$ cat src/rtl/azadi_spi_pkg.sv
// rtl/azadi_spi_pkg.sv - shared types and constants for the SPI mode-0 target
package azadi_spi_pkg;

  // Target framing state: idle while deselected, active while CS is low
  typedef enum logic {
    ST_IDLE   = 1'b0,
    ST_ACTIVE = 1'b1
  } spi_state_e;

  // CPOL/CPHA encoding of the only supported mode
  localparam logic [1:0] SPI_MODE0 = 2'b00;

  // Word shifted out on MISO when software has nothing queued
  localparam logic [7:0] FILL_WORD_DEFAULT = 8'hFF;

endpackage

$ cat src/rtl/spi_target_sync.sv
// rtl/spi_target_sync.sv - N-stage synchroniser with a configurable reset value
module spi_target_sync #(
  parameter int   STAGES    = 2,
  parameter logic RESET_VAL = 1'b0
) (
  input  logic clk_i,
  input  logic rst_ni,
  input  logic d_i,
  output logic q_o
);

  logic [STAGES-1:0] r_sync;

  // Shift the asynchronous input through the flop chain
  always_ff @(posedge clk_i or negedge rst_ni) begin
    if (!rst_ni) begin
      r_sync <= {STAGES{RESET_VAL}};
    end else begin
      r_sync <= {r_sync[STAGES-2:0], d_i};
    end
  end

  assign q_o = r_sync[STAGES-1];

endmodule

$ cat src/rtl/spi_target.sv
// rtl/spi_target.sv - SPI mode-0 target with valid/ready RX and holding-register TX
module spi_target
  import azadi_spi_pkg::*;
#(
  parameter int                 DATA_W      = 8,
  parameter int                 SYNC_STAGES = 2,
  parameter logic [DATA_W-1:0]  FILL_WORD   = DATA_W'(FILL_WORD_DEFAULT)
) (
  input  logic              clk_i,
  input  logic              rst_ni,
  input  logic              sclk_i,
  input  logic              cs_ni,
  input  logic              sd_i,
  output logic              sd_o,
  output logic              sd_oe,
  input  logic [DATA_W-1:0] tx_data_i,
  input  logic              tx_valid_i,
  output logic              tx_ready_o,
  output logic [DATA_W-1:0] rx_data_o,
  output logic              rx_valid_o,
  input  logic              rx_ready_i,
  output logic              overrun_o,
  output logic              underrun_o,
  output logic              frame_err_o
);

  localparam int CNT_W = (DATA_W > 1) ? $clog2(DATA_W) : 1;
  localparam logic [CNT_W-1:0] LAST_BIT = CNT_W'(DATA_W - 1);

  logic w_sclk_s;
  logic w_cs_s;
  logic w_sd_s;

  spi_target_sync #(.STAGES(SYNC_STAGES), .RESET_VAL(1'b0)) u_sync_sclk (
    .clk_i (clk_i), .rst_ni (rst_ni), .d_i (sclk_i), .q_o (w_sclk_s)
  );
  spi_target_sync #(.STAGES(SYNC_STAGES), .RESET_VAL(1'b1)) u_sync_cs (
    .clk_i (clk_i), .rst_ni (rst_ni), .d_i (cs_ni), .q_o (w_cs_s)
  );
  spi_target_sync #(.STAGES(SYNC_STAGES), .RESET_VAL(1'b0)) u_sync_sd (
    .clk_i (clk_i), .rst_ni (rst_ni), .d_i (sd_i), .q_o (w_sd_s)
  );

  spi_state_e        r_state;
  spi_state_e        w_state_nxt;
  logic              r_sclk_d;
  logic [CNT_W-1:0]  r_bit_cnt;
  logic [DATA_W-1:0] r_tx_shift;
  logic [DATA_W-2:0] r_rx_shift;
  logic [DATA_W-1:0] r_hold;
  logic              r_hold_full;
  logic              r_sd_o;
  logic              r_sd_oe;
  logic [DATA_W-1:0] r_rx_data;
  logic              r_rx_valid;
  logic              r_overrun;
  logic              r_underrun;
  logic              r_frame_err;

  logic              w_enter;
  logic              w_exit;
  logic              w_rise;
  logic              w_fall;
  logic              w_load;
  logic              w_done;
  logic              w_tx_accept;
  logic [DATA_W-1:0] w_next_word;
  logic [DATA_W-1:0] w_rx_word;

  // State register
  always_ff @(posedge clk_i or negedge rst_ni) begin
    if (!rst_ni) begin
      r_state <= ST_IDLE;
    end else begin
      r_state <= w_state_nxt;
    end
  end

  // Next state plus the per-cycle strobes that drive the datapath
  always_comb begin
    w_state_nxt = r_state;
    w_enter     = 1'b0;
    w_exit      = 1'b0;
    w_rise      = 1'b0;
    w_fall      = 1'b0;
    case (r_state)
      ST_IDLE: begin
        if (!w_cs_s) begin
          w_state_nxt = ST_ACTIVE;
          w_enter     = 1'b1;
        end
      end
      ST_ACTIVE: begin
        if (w_cs_s) begin
          w_state_nxt = ST_IDLE;
          w_exit      = 1'b1;
        end else begin
          w_rise = w_sclk_s & ~r_sclk_d;
          w_fall = ~w_sclk_s & r_sclk_d;
        end
      end
      default: w_state_nxt = ST_IDLE;
    endcase
    w_load      = w_enter | (w_fall & (r_bit_cnt == '0));
    w_done      = w_rise & (r_bit_cnt == LAST_BIT);
    w_next_word = r_hold_full ? r_hold : FILL_WORD;
    w_rx_word   = {r_rx_shift, w_sd_s};
    w_tx_accept = tx_valid_i & ~r_hold_full;
  end

  // Shift engine: bit counter, MOSI deserialiser, MISO serialiser and pulses
  always_ff @(posedge clk_i or negedge rst_ni) begin
    if (!rst_ni) begin
      r_sclk_d    <= 1'b0;
      r_bit_cnt   <= '0;
      r_tx_shift  <= '0;
      r_rx_shift  <= '0;
      r_sd_o      <= 1'b0;
      r_sd_oe     <= 1'b0;
      r_underrun  <= 1'b0;
      r_frame_err <= 1'b0;
    end else begin
      r_sclk_d    <= w_sclk_s;
      r_underrun  <= 1'b0;
      r_frame_err <= 1'b0;
      if (w_exit) begin
        r_sd_oe     <= 1'b0;
        r_sd_o      <= 1'b0;
        r_bit_cnt   <= '0;
        r_frame_err <= (r_bit_cnt != '0);
      end
      if (w_enter) begin
        r_sd_oe   <= 1'b1;
        r_bit_cnt <= '0;
      end
      if (w_load) begin
        r_tx_shift <= w_next_word;
        r_sd_o     <= w_next_word[DATA_W-1];
        r_underrun <= ~r_hold_full;
      end else if (w_fall) begin
        r_tx_shift <= r_tx_shift << 1;
        r_sd_o     <= r_tx_shift[DATA_W-2];
      end
      if (w_rise) begin
        r_rx_shift <= w_rx_word[DATA_W-2:0];
        r_bit_cnt  <= w_done ? '0 : r_bit_cnt + 1'b1;
      end
    end
  end

  // TX holding register; an accept in the same cycle as a load wins the register
  always_ff @(posedge clk_i or negedge rst_ni) begin
    if (!rst_ni) begin
      r_hold      <= '0;
      r_hold_full <= 1'b0;
    end else if (w_tx_accept) begin
      r_hold      <= tx_data_i;
      r_hold_full <= 1'b1;
    end else if (w_load && r_hold_full) begin
      r_hold_full <= 1'b0;
    end
  end

  // RX output register with sticky overrun when the consumer falls behind
  always_ff @(posedge clk_i or negedge rst_ni) begin
    if (!rst_ni) begin
      r_rx_data  <= '0;
      r_rx_valid <= 1'b0;
      r_overrun  <= 1'b0;
    end else if (w_done) begin
      if (!r_rx_valid || rx_ready_i) begin
        r_rx_data  <= w_rx_word;
        r_rx_valid <= 1'b1;
      end else begin
        r_overrun <= 1'b1;
      end
    end else if (r_rx_valid && rx_ready_i) begin
      r_rx_valid <= 1'b0;
    end
  end

  assign sd_o        = r_sd_o;
  assign sd_oe       = r_sd_oe;
  assign tx_ready_o  = ~r_hold_full;
  assign rx_data_o   = r_rx_data;
  assign rx_valid_o  = r_rx_valid;
  assign overrun_o   = r_overrun;
  assign underrun_o  = r_underrun;
  assign frame_err_o = r_frame_err;

endmodule

$ cat config.mk
export PLATFORM = ihp-sg13g2
export DESIGN_NAME = spi_target
export DESIGN_NICKNAME = d
export VERILOG_FILES = /design/src/rtl/azadi_spi_pkg.sv /design/src/rtl/spi_target_sync.sv /design/src/rtl/spi_target.sv
export SDC_FILE = /design/constraint.sdc
export NUM_CORES = 1
export LEC_CHECK = 0
export ABC_AREA = 1
export BUFFER_PORTS_ARGS = -buffer_cell sg13g2_buf_2
export CORE_MARGIN = 22
export CORE_UTILIZATION = 45
export DETAILED_ROUTE_END_ITERATION = 8
export HOLD_SLACK_MARGIN = 0.08
export PLACE_DENSITY_LB_ADDON = 0.25
export SETUP_SLACK_MARGIN = 0.1
export SLEW_MARGIN = 0
export SYNTH_ARGS = -nofsm -noshare
export SYNTH_HDL_FRONTEND = slang
export SYNTH_SLANG_ARGS = --single-unit
$ cat constraint.sdc
create_clock -name clk_i -period 1.2 [get_ports clk_i]
set_clock_uncertainty 0.15 [all_clocks]
set_input_delay 0.12 -clock clk_i [delete_from_list [all_inputs] [get_ports clk_i]]
set_output_delay 0.12 -clock clk_i [all_outputs]
set_load 0.01 [all_outputs]
==> metrics, run 1 <==
setup repair after global routing missed its margin=yes; Port Buffers=29; tightest slew margin relative to the limit=0.933; number of buffers inserted during clock tree synthesis=9; highest ir drop seen on vdd=10000 uV; routed length on Metal3=2320 um; amount of wire on Metal4 after detailed routing=56 um; mean instance size in the synthesized netlist=18.2 sq um; tapcell count=0; total inserted antenna cells=0; warnings from Yosys=1; Setup Total Neg Slack=0 ps; Placer Congestion=0.501; fraction of Metal4 tracks used by global routing=0; clock slew seen by the registers of the worst setup and hold paths=40 ps; sum of net half-perimeters after detailed placement=3810 um; Leak=230 nW; maximum clock rate=930 MHz; total iterations of the first detailed-routing run=4; crit-path max cell delay=210 ps; total routed wire length on the Metal2 layer=2870 um; endpoint required time on the critical path=1170 ps; largest fanout on the critical path=8; GR Util All Layers=0.0431; Metal2 Usage GRT=0.108; kind of cell with the highest combined delay on the critical path=simple AND/OR/NAND/NOR gates; number of standard-cell rows in the floorplan=23; library cell with the largest summed area after synthesis=sg13g2_dfrbpq_1; worst slew pin tran=168 ps; number of maximum-capacitance constraint violations=0; # H-tree levels=3; post-synthesis compound-gate area fraction=0.0643; Die ar.=0.0180 sq mm; largest net degree at the start of global routing=9; Remaining Overflow, GRT=0; count of endpoints failing setup in the final report=0; most used routing layer in global routing=Metal2; crit path capture type=register; number of max-fanout violations in the final report=0; count of routing violations after the opening detailed-route iteration=54; kind of start point of the critical path=register; cell area power density=830 mW/mm^2; synthesized netlist cell count=201; routing usage on Metal3=0.0694; commonest cells in the synthesized netlist=48 x sg13g2_dfrbpq_1, 42 x sg13g2_nand2_1, 25 x sg13g2_inv_1, 18 x sg13g2_a21oi_1, 16 x sg13g2_nor2_1; Main synth FF type=sg13g2_dfrbpq_1; crit share post-route=0.896; first-pass GRT wire length=8360 um; post-synthesis sequential area ratio=0.641; library cell with the highest instance count after synthesis=sg13g2_dfrbpq_1; Buffers & Inverters on Critical Path=1; multiplexer area fraction after synthesis=0.0297; synth unique cells=24; die height=134 um; endpoints failing hold=0; Area growth syn-to-layout=25.5%; CTS Root Buffer Type=sg13g2_buf_4; Min Hold Slack=83.2 ps; fraction of synthesized cell area in xor and xnor cells=0; top cell type's share of synthesized area=0.641; cells traversed along the worst timing path=nand2_2 > nand2b_2 > nor3_2 > nand2_2 > buf_8 > nand2_1 > nand2_1; routed vias/inst=5.07; wire length reported by the detailed router=5240 um; Post-route DRC=0; routed wirelength normalized by instance count=18.9 um; basic-gate share of the synthesized area counting and, or, nand and nor cells=0.200; clock tree from TritonCTS=done; routed vias=1410; run status=completed; number of antenna violations at the first check in global routing=0; initial core utilization=0.470; I/O pin cnt=30; final-layout fill cell count=404; type of the worst setup path=register to register; dpl cells=244; largest family of logic cells by synthesized area=simple AND/OR/NAND/NOR gates; number of nets produced by synthesis=216; Mapped Area=0.00367 sq mm; data arrival time at the worst-slack endpoint=1040 ps; number of buffers on the longest clock path=2; Tightest Hold Check Type=register to register; post-route insts no fill=278; post-route core utilization=0.590; fraction of layout cells with a size suffix above 1=0.273; via count of the first global-routing pass=1484; number of storage elements in the synthesis netlist=48; Slowest cell on crit path=sg13g2_dfrbpq_2; dominant cells by area after synthesis=sg13g2_dfrbpq_1 64%, sg13g2_nand2_1 8.3%, sg13g2_a21oi_1 4.5%; latest clock arrival within the worst-skew pair=230 ps; post-route minimum period=1070 ps; core area=0.00780 sq mm; # nets final=295; final count of pins violating max slew=0; die width=134 um; sink count of the clock tree=48; ANT nets after route=0
[cell usage in the layout (no fill, tap or decap), drive strengths merged]
cell type,Yosys,routed
a21o,1,1
a21oi,19,19
buf,6,66
dfrbpq,48,48
dlygate4sd3,0,17
inv,28,28
mux2,6,6
nand2,48,48
nand2b,4,4
nand3,9,9
nand3b,1,1
nand4,7,7
nor2,16,16
nor3,2,2
o21ai,5,5
or2,1,1
[flip-flops by register name (all words and copies together) (netlist names)]
name,count
frame_err_o,1
overrun_o,1
r_bit_cnt,3
r_hold,8
r_hold_full,1
r_rx_shift,7
r_sclk_d,1
r_state,1
r_tx_shift,7
rx_data_o,8
rx_valid_o,1
sd_o,1
sd_oe,1
u_sync_cs.r_sync,2
u_sync_sclk.r_sync,2
u_sync_sd.r_sync,2
underrun_o,1
[layout make-up]
| cell class | instances | area, sq um | area share |
|---|---|---|---|
| Multi-Input combinational cell | 119 | 1120 | 0.244 |
| Inverter | 28 | 165 | 0.0359 |
| Timing Repair Buffer | 74 | 824 | 0.179 |
| Sequential cell | 48 | 2360 | 0.513 |
| Clock buffer | 9 | 131 | 0.0284 |
[cells by family (layout without fill, tap and decap cells)]
family | Yosys count | after routing
AOI/OAI and AO/OA | 25 | 25
buffers and inverters | 34 | 111
DFF | 48 | 48
muxes | 6 | 6
and+or+nand+nor | 88 | 88
[metal layers]
metal,vias to the layer above,part of all wire
Metal5,-,0
Metal4,0,0.011
Metal3,10,0.44
Metal2,563,0.55
Metal1,837,-
[power by group]
| group | internal [mW] | total (mW) | switching [mW] |
|---|---|---|---|
| registers | 2.57 | 2.66 | 0.0909 |
| logic | 0.272 | 0.566 | 0.294 |
| clock network | 0.275 | 0.592 | 0.317 |
| total | 3.12 | 3.82 | 0.702 |
[worst paths after layout]
path	cells past startpoint	start	slack [ps]	to
worst max-delay path	7	r_state	130	rx_data_o[7]
worst min-delay path	0	u_sync_sclk.r_sync[1]	80	r_sclk_d
worst max register to register	7	r_state	130	rx_data_o[7]
worst min register to register	0	u_sync_sclk.r_sync[1]	80	r_sclk_d
max in group asynchronous	4	rst_ni	280	r_bit_cnt[2]
min in group asynchronous	2	rst_ni	320	r_hold[2]
[worst register-to-register path: cells and delay by family (launching register included)]
family / cells / stage delay (ps)
DFF: 1 / 210
buffers and inverters: 1 / 100
and+or+nand+nor: 6 / 500
[what timing repair did]
action,in CTS,in global routing
endpoints found under the hold margin,22,0
gates resized for setup,6,22
setup endpoints to repair,18,23
hold buffers,17,0
setup buffers,1,7
pin swaps,1,5
[per-stage QoR]
step	setup slack [ps]	cell area, sq um	total power, mW
6_report	125	4600	3.82
2_1_floorplan	226	3670	3.01
3_5_place_dp	55.5	4020	3.18
3_3_place_gp	73.6	4020	3.16
5_1_grt	65.7	4600	3.99
4_1_cts	106	4450	3.80
Power figures use the tool's default switching activity.
==> run 2, diff against run 1 <==
Settings changed: CORE_MARGIN 22 to default, PLACE_DENSITY_LB_ADDON 0.25 to 0.2.
==> metrics, run 2 (synthesized netlist as in run 1, its figures left out) <==
run status=completed (unchanged); Psw=0.699 mW (was 0.702 mW); Slowest cell on crit path=sg13g2_dfrbpq_2 (unchanged); Setup Total Neg Slack=0 ps (unchanged); Post-route DRC=0 (unchanged); Buffers & Inverters on Critical Path=1 (unchanged); crit path capture type=register (unchanged); Tightest Hold Check Type=register to register (unchanged); latest clock arrival within the worst-skew pair=230 ps (about the same); final count of pins violating max slew=0 (unchanged); highest ir drop seen on vdd=9300 uV (was 10000 uV); dpl cells=246 (was 244); source of the worst hold timing path=u_sync_sclk.r_sync[1] (unchanged); routed wirelength normalized by instance count=18.2 um (was 18.9 um); kind of start point of the critical path=register (unchanged); crit-path max cell delay=210 ps (about the same); number of standard-cell rows in the floorplan=23 (unchanged); largest net degree at the start of global routing=9 (unchanged); worst slew pin tran=212 ps (was 168 ps); routed vias=1376 (was 1410); fraction of layout cells with a size suffix above 1=0.261 (was 0.273); setup repair after global routing missed its margin=yes (unchanged); proportion of total power due to net switching=0.184 (about the same); FF-to-FF path depth=7 (unchanged); fraction of Metal4 tracks used by global routing=0 (unchanged); Area growth syn-to-layout=25.4% (was 25.5%); first-pass GRT wire length=8270 um (was 8360 um); crit share post-route=0.883 (was 0.896); tapcell count=0 (unchanged); kind of cell with the highest combined delay on the critical path=simple AND/OR/NAND/NOR gates (unchanged); total inserted antenna cells=0 (unchanged); I/O pin cnt=30 (unchanged); tightest slew margin relative to the limit=0.915 (was 0.933); count of endpoints failing setup in the final report=0 (unchanged); Clk network pwr share=0.156 (was 0.155); routed vias/inst=4.91 (was 5.07); most used cells in the layout excluding fill and tap cells=44 x sg13g2_dfrbpq_1, 36 x sg13g2_nand2_1, 34 x sg13g2_buf_2, 24 x sg13g2_inv_1, 21 x sg13g2_buf_1 (was 43 x sg13g2_dfrbpq_1, 33 x sg13g2_nand2_1, 33 x sg13g2_buf_2, 25 x sg13g2_inv_1, 19 x sg13g2_buf_1); # H-tree levels=3 (unchanged); cell area power density=828 mW/mm^2 (was 830 mW/mm^2); Metal2 Usage GRT=0.125 (was 0.108); maximum clock rate=944 MHz (was 930 MHz); Leak=230 nW (about the same); initial core utilization=0.470 (unchanged); total routed wire length on the Metal2 layer=2920 um (was 2870 um); endpoints failing hold=0 (unchanged); Placer Congestion=0.480 (was 0.501); post-route minimum period=1060 ps (was 1070 ps); cells traversed along the worst timing path=nand2_2 > nand2b_2 > nor3_2 > nand2_2 > buf_8 > nand2_1 > nand2_1 (unchanged); sum of net half-perimeters after detailed placement=3650 um (was 3810 um); Die ar.=0.0157 sq mm (was 0.0180 sq mm); ANT nets after route=0 (unchanged); most used routing layer in global routing=Metal2 (unchanged); core area=0.00780 sq mm (unchanged); GR Util All Layers=0.0480 (was 0.0431); amount of wire on Metal4 after detailed routing=24 um (was 56 um); wire length reported by the detailed router=5100 um (was 5240 um); largest fanout on the critical path=8 (unchanged); endpoint with the worst hold slack=r_sclk_d (unchanged); clock slew seen by the registers of the worst setup and hold paths=50 ps (was 40 ps); die width=125 um (was 134 um); sink count of the clock tree=48 (unchanged); count of routing violations after the opening detailed-route iteration=56 (was 54); fraction of power consumed by combinational cells=0.146 (was 0.148); destination of the worst register-to-register timing path=rx_data_o[7] (unchanged); routing usage on Metal3=0.0735 (was 0.0694); type of the worst setup path=register to register (unchanged); Remaining Overflow, GRT=0 (unchanged); P_int=3.11 mW (was 3.12 mW); number of antenna violations at the first check in global routing=0 (unchanged); sequential cell fraction of total power=0.698 (was 0.696); r2r startpoint=r_state (unchanged); post-route insts no fill=280 (was 278); number of buffers inserted during clock tree synthesis=9 (unchanged); clock tree from TritonCTS=done (unchanged); number of buffers on the longest clock path=2 (unchanged); Worst R2R Setup Slack=140 ps (was 130 ps); number of max-fanout violations in the final report=0 (unchanged); worst hold path depth=0 (unchanged); most frequent standard cell in the layout excluding fill and tap cells=sg13g2_dfrbpq_1 (unchanged); die height=125 um (was 134 um); CTS Root Buffer Type=sg13g2_buf_4 (unchanged); via count of the first global-routing pass=1447 (was 1484); number of maximum-capacitance constraint violations=0 (unchanged); routed length on Metal3=2160 um (was 2320 um); endpoint required time on the critical path=1170 ps (about the same); data arrival time at the worst-slack endpoint=1030 ps (was 1040 ps); Port Buffers=29 (unchanged); # nets final=297 (was 295); total iterations of the first detailed-routing run=4 (unchanged)
-- run 2: worst max-delay path by stage --
stage / startpoint / endpoint / slack, ps / cells past startpoint
after detailed placement: u_sync_cs.r_sync[1] / r_tx_shift[4] / 40 / 8
after floorplan: r_state / rx_data_o[0] / 230 / 6
final: r_state / rx_data_o[7] / 140 / 7
after global routing: r_state / rx_data_o[3] / 70 / 7
after global placement: u_sync_cs.r_sync[1] / r_tx_shift[5] / 80 / 8
after CTS: u_sync_cs.r_sync[1] / r_tx_shift[4] / 100 / 8
-- run 2: worst register-to-register path, stage by stage, from the launching register on --
cell and delay, ps:
sg13g2_dfrbpq_2 210, sg13g2_nand2_2 60, sg13g2_nand2b_2 110, sg13g2_nor3_2 140
sg13g2_nand2_2 100, sg13g2_buf_8 100, sg13g2_nand2_1 40, sg13g2_nand2_1 40
-- run 2: layout make-up --
type	instances	area, sq um
Timing Repair Buffer	76	833
Sequential cell	48	2360
Clock buffer	9	131
Fill cell	418	3200
Multi-Input combinational cell	119	1110
Inverter	28	167
-- run 2: routing by layer --
| layer | vias to the layer above | share of wire |
|---|---|---|
| Metal5 | - | 0 |
| Metal4 | 0 | 0.0047 |
| Metal3 | 4 | 0.42 |
| Metal2 | 536 | 0.57 |
| Metal1 | 836 | - |
-- run 2: power by group through the flow --
| stage | Combinational [mW] | Clock [mW] | Sequential (mW) |
|---|---|---|---|
| 4_1_cts | 0.528 | 0.620 | 2.65 |
| 2_1_floorplan | 0.346 | 0 | 2.66 |
| 3_5_place_dp | 0.489 | 0 | 2.68 |
| 3_3_place_gp | 0.479 | 0 | 2.68 |
| 5_1_grt | 0.631 | 0.678 | 2.68 |
| 6_report | 0.556 | 0.594 | 2.66 |
-- run 2: timing repair --
action,4_1_cts,5_1_grt
setup buffers,1,7
hold endpoints to repair,26,0
gates resized for setup,6,18
hold buffers,17,0
pin swaps,1,7
setup endpoints to repair,17,16
-- run 2: through the flow --
step	power [mW]	utilization	worst slack, ps	hold WS, ps	area [sq um]
global route	3.99	0.589	68.1	87.5	4600
CTS	3.80	0.572	101	91.6	4470
global placement	3.16	0.518	78.7	34.1	4040
floorplan	3.01	-	226	2.23	3670
finish	3.81	0.589	140	80.9	4600
detailed placement	3.17	0.518	40.0	34.2	4040
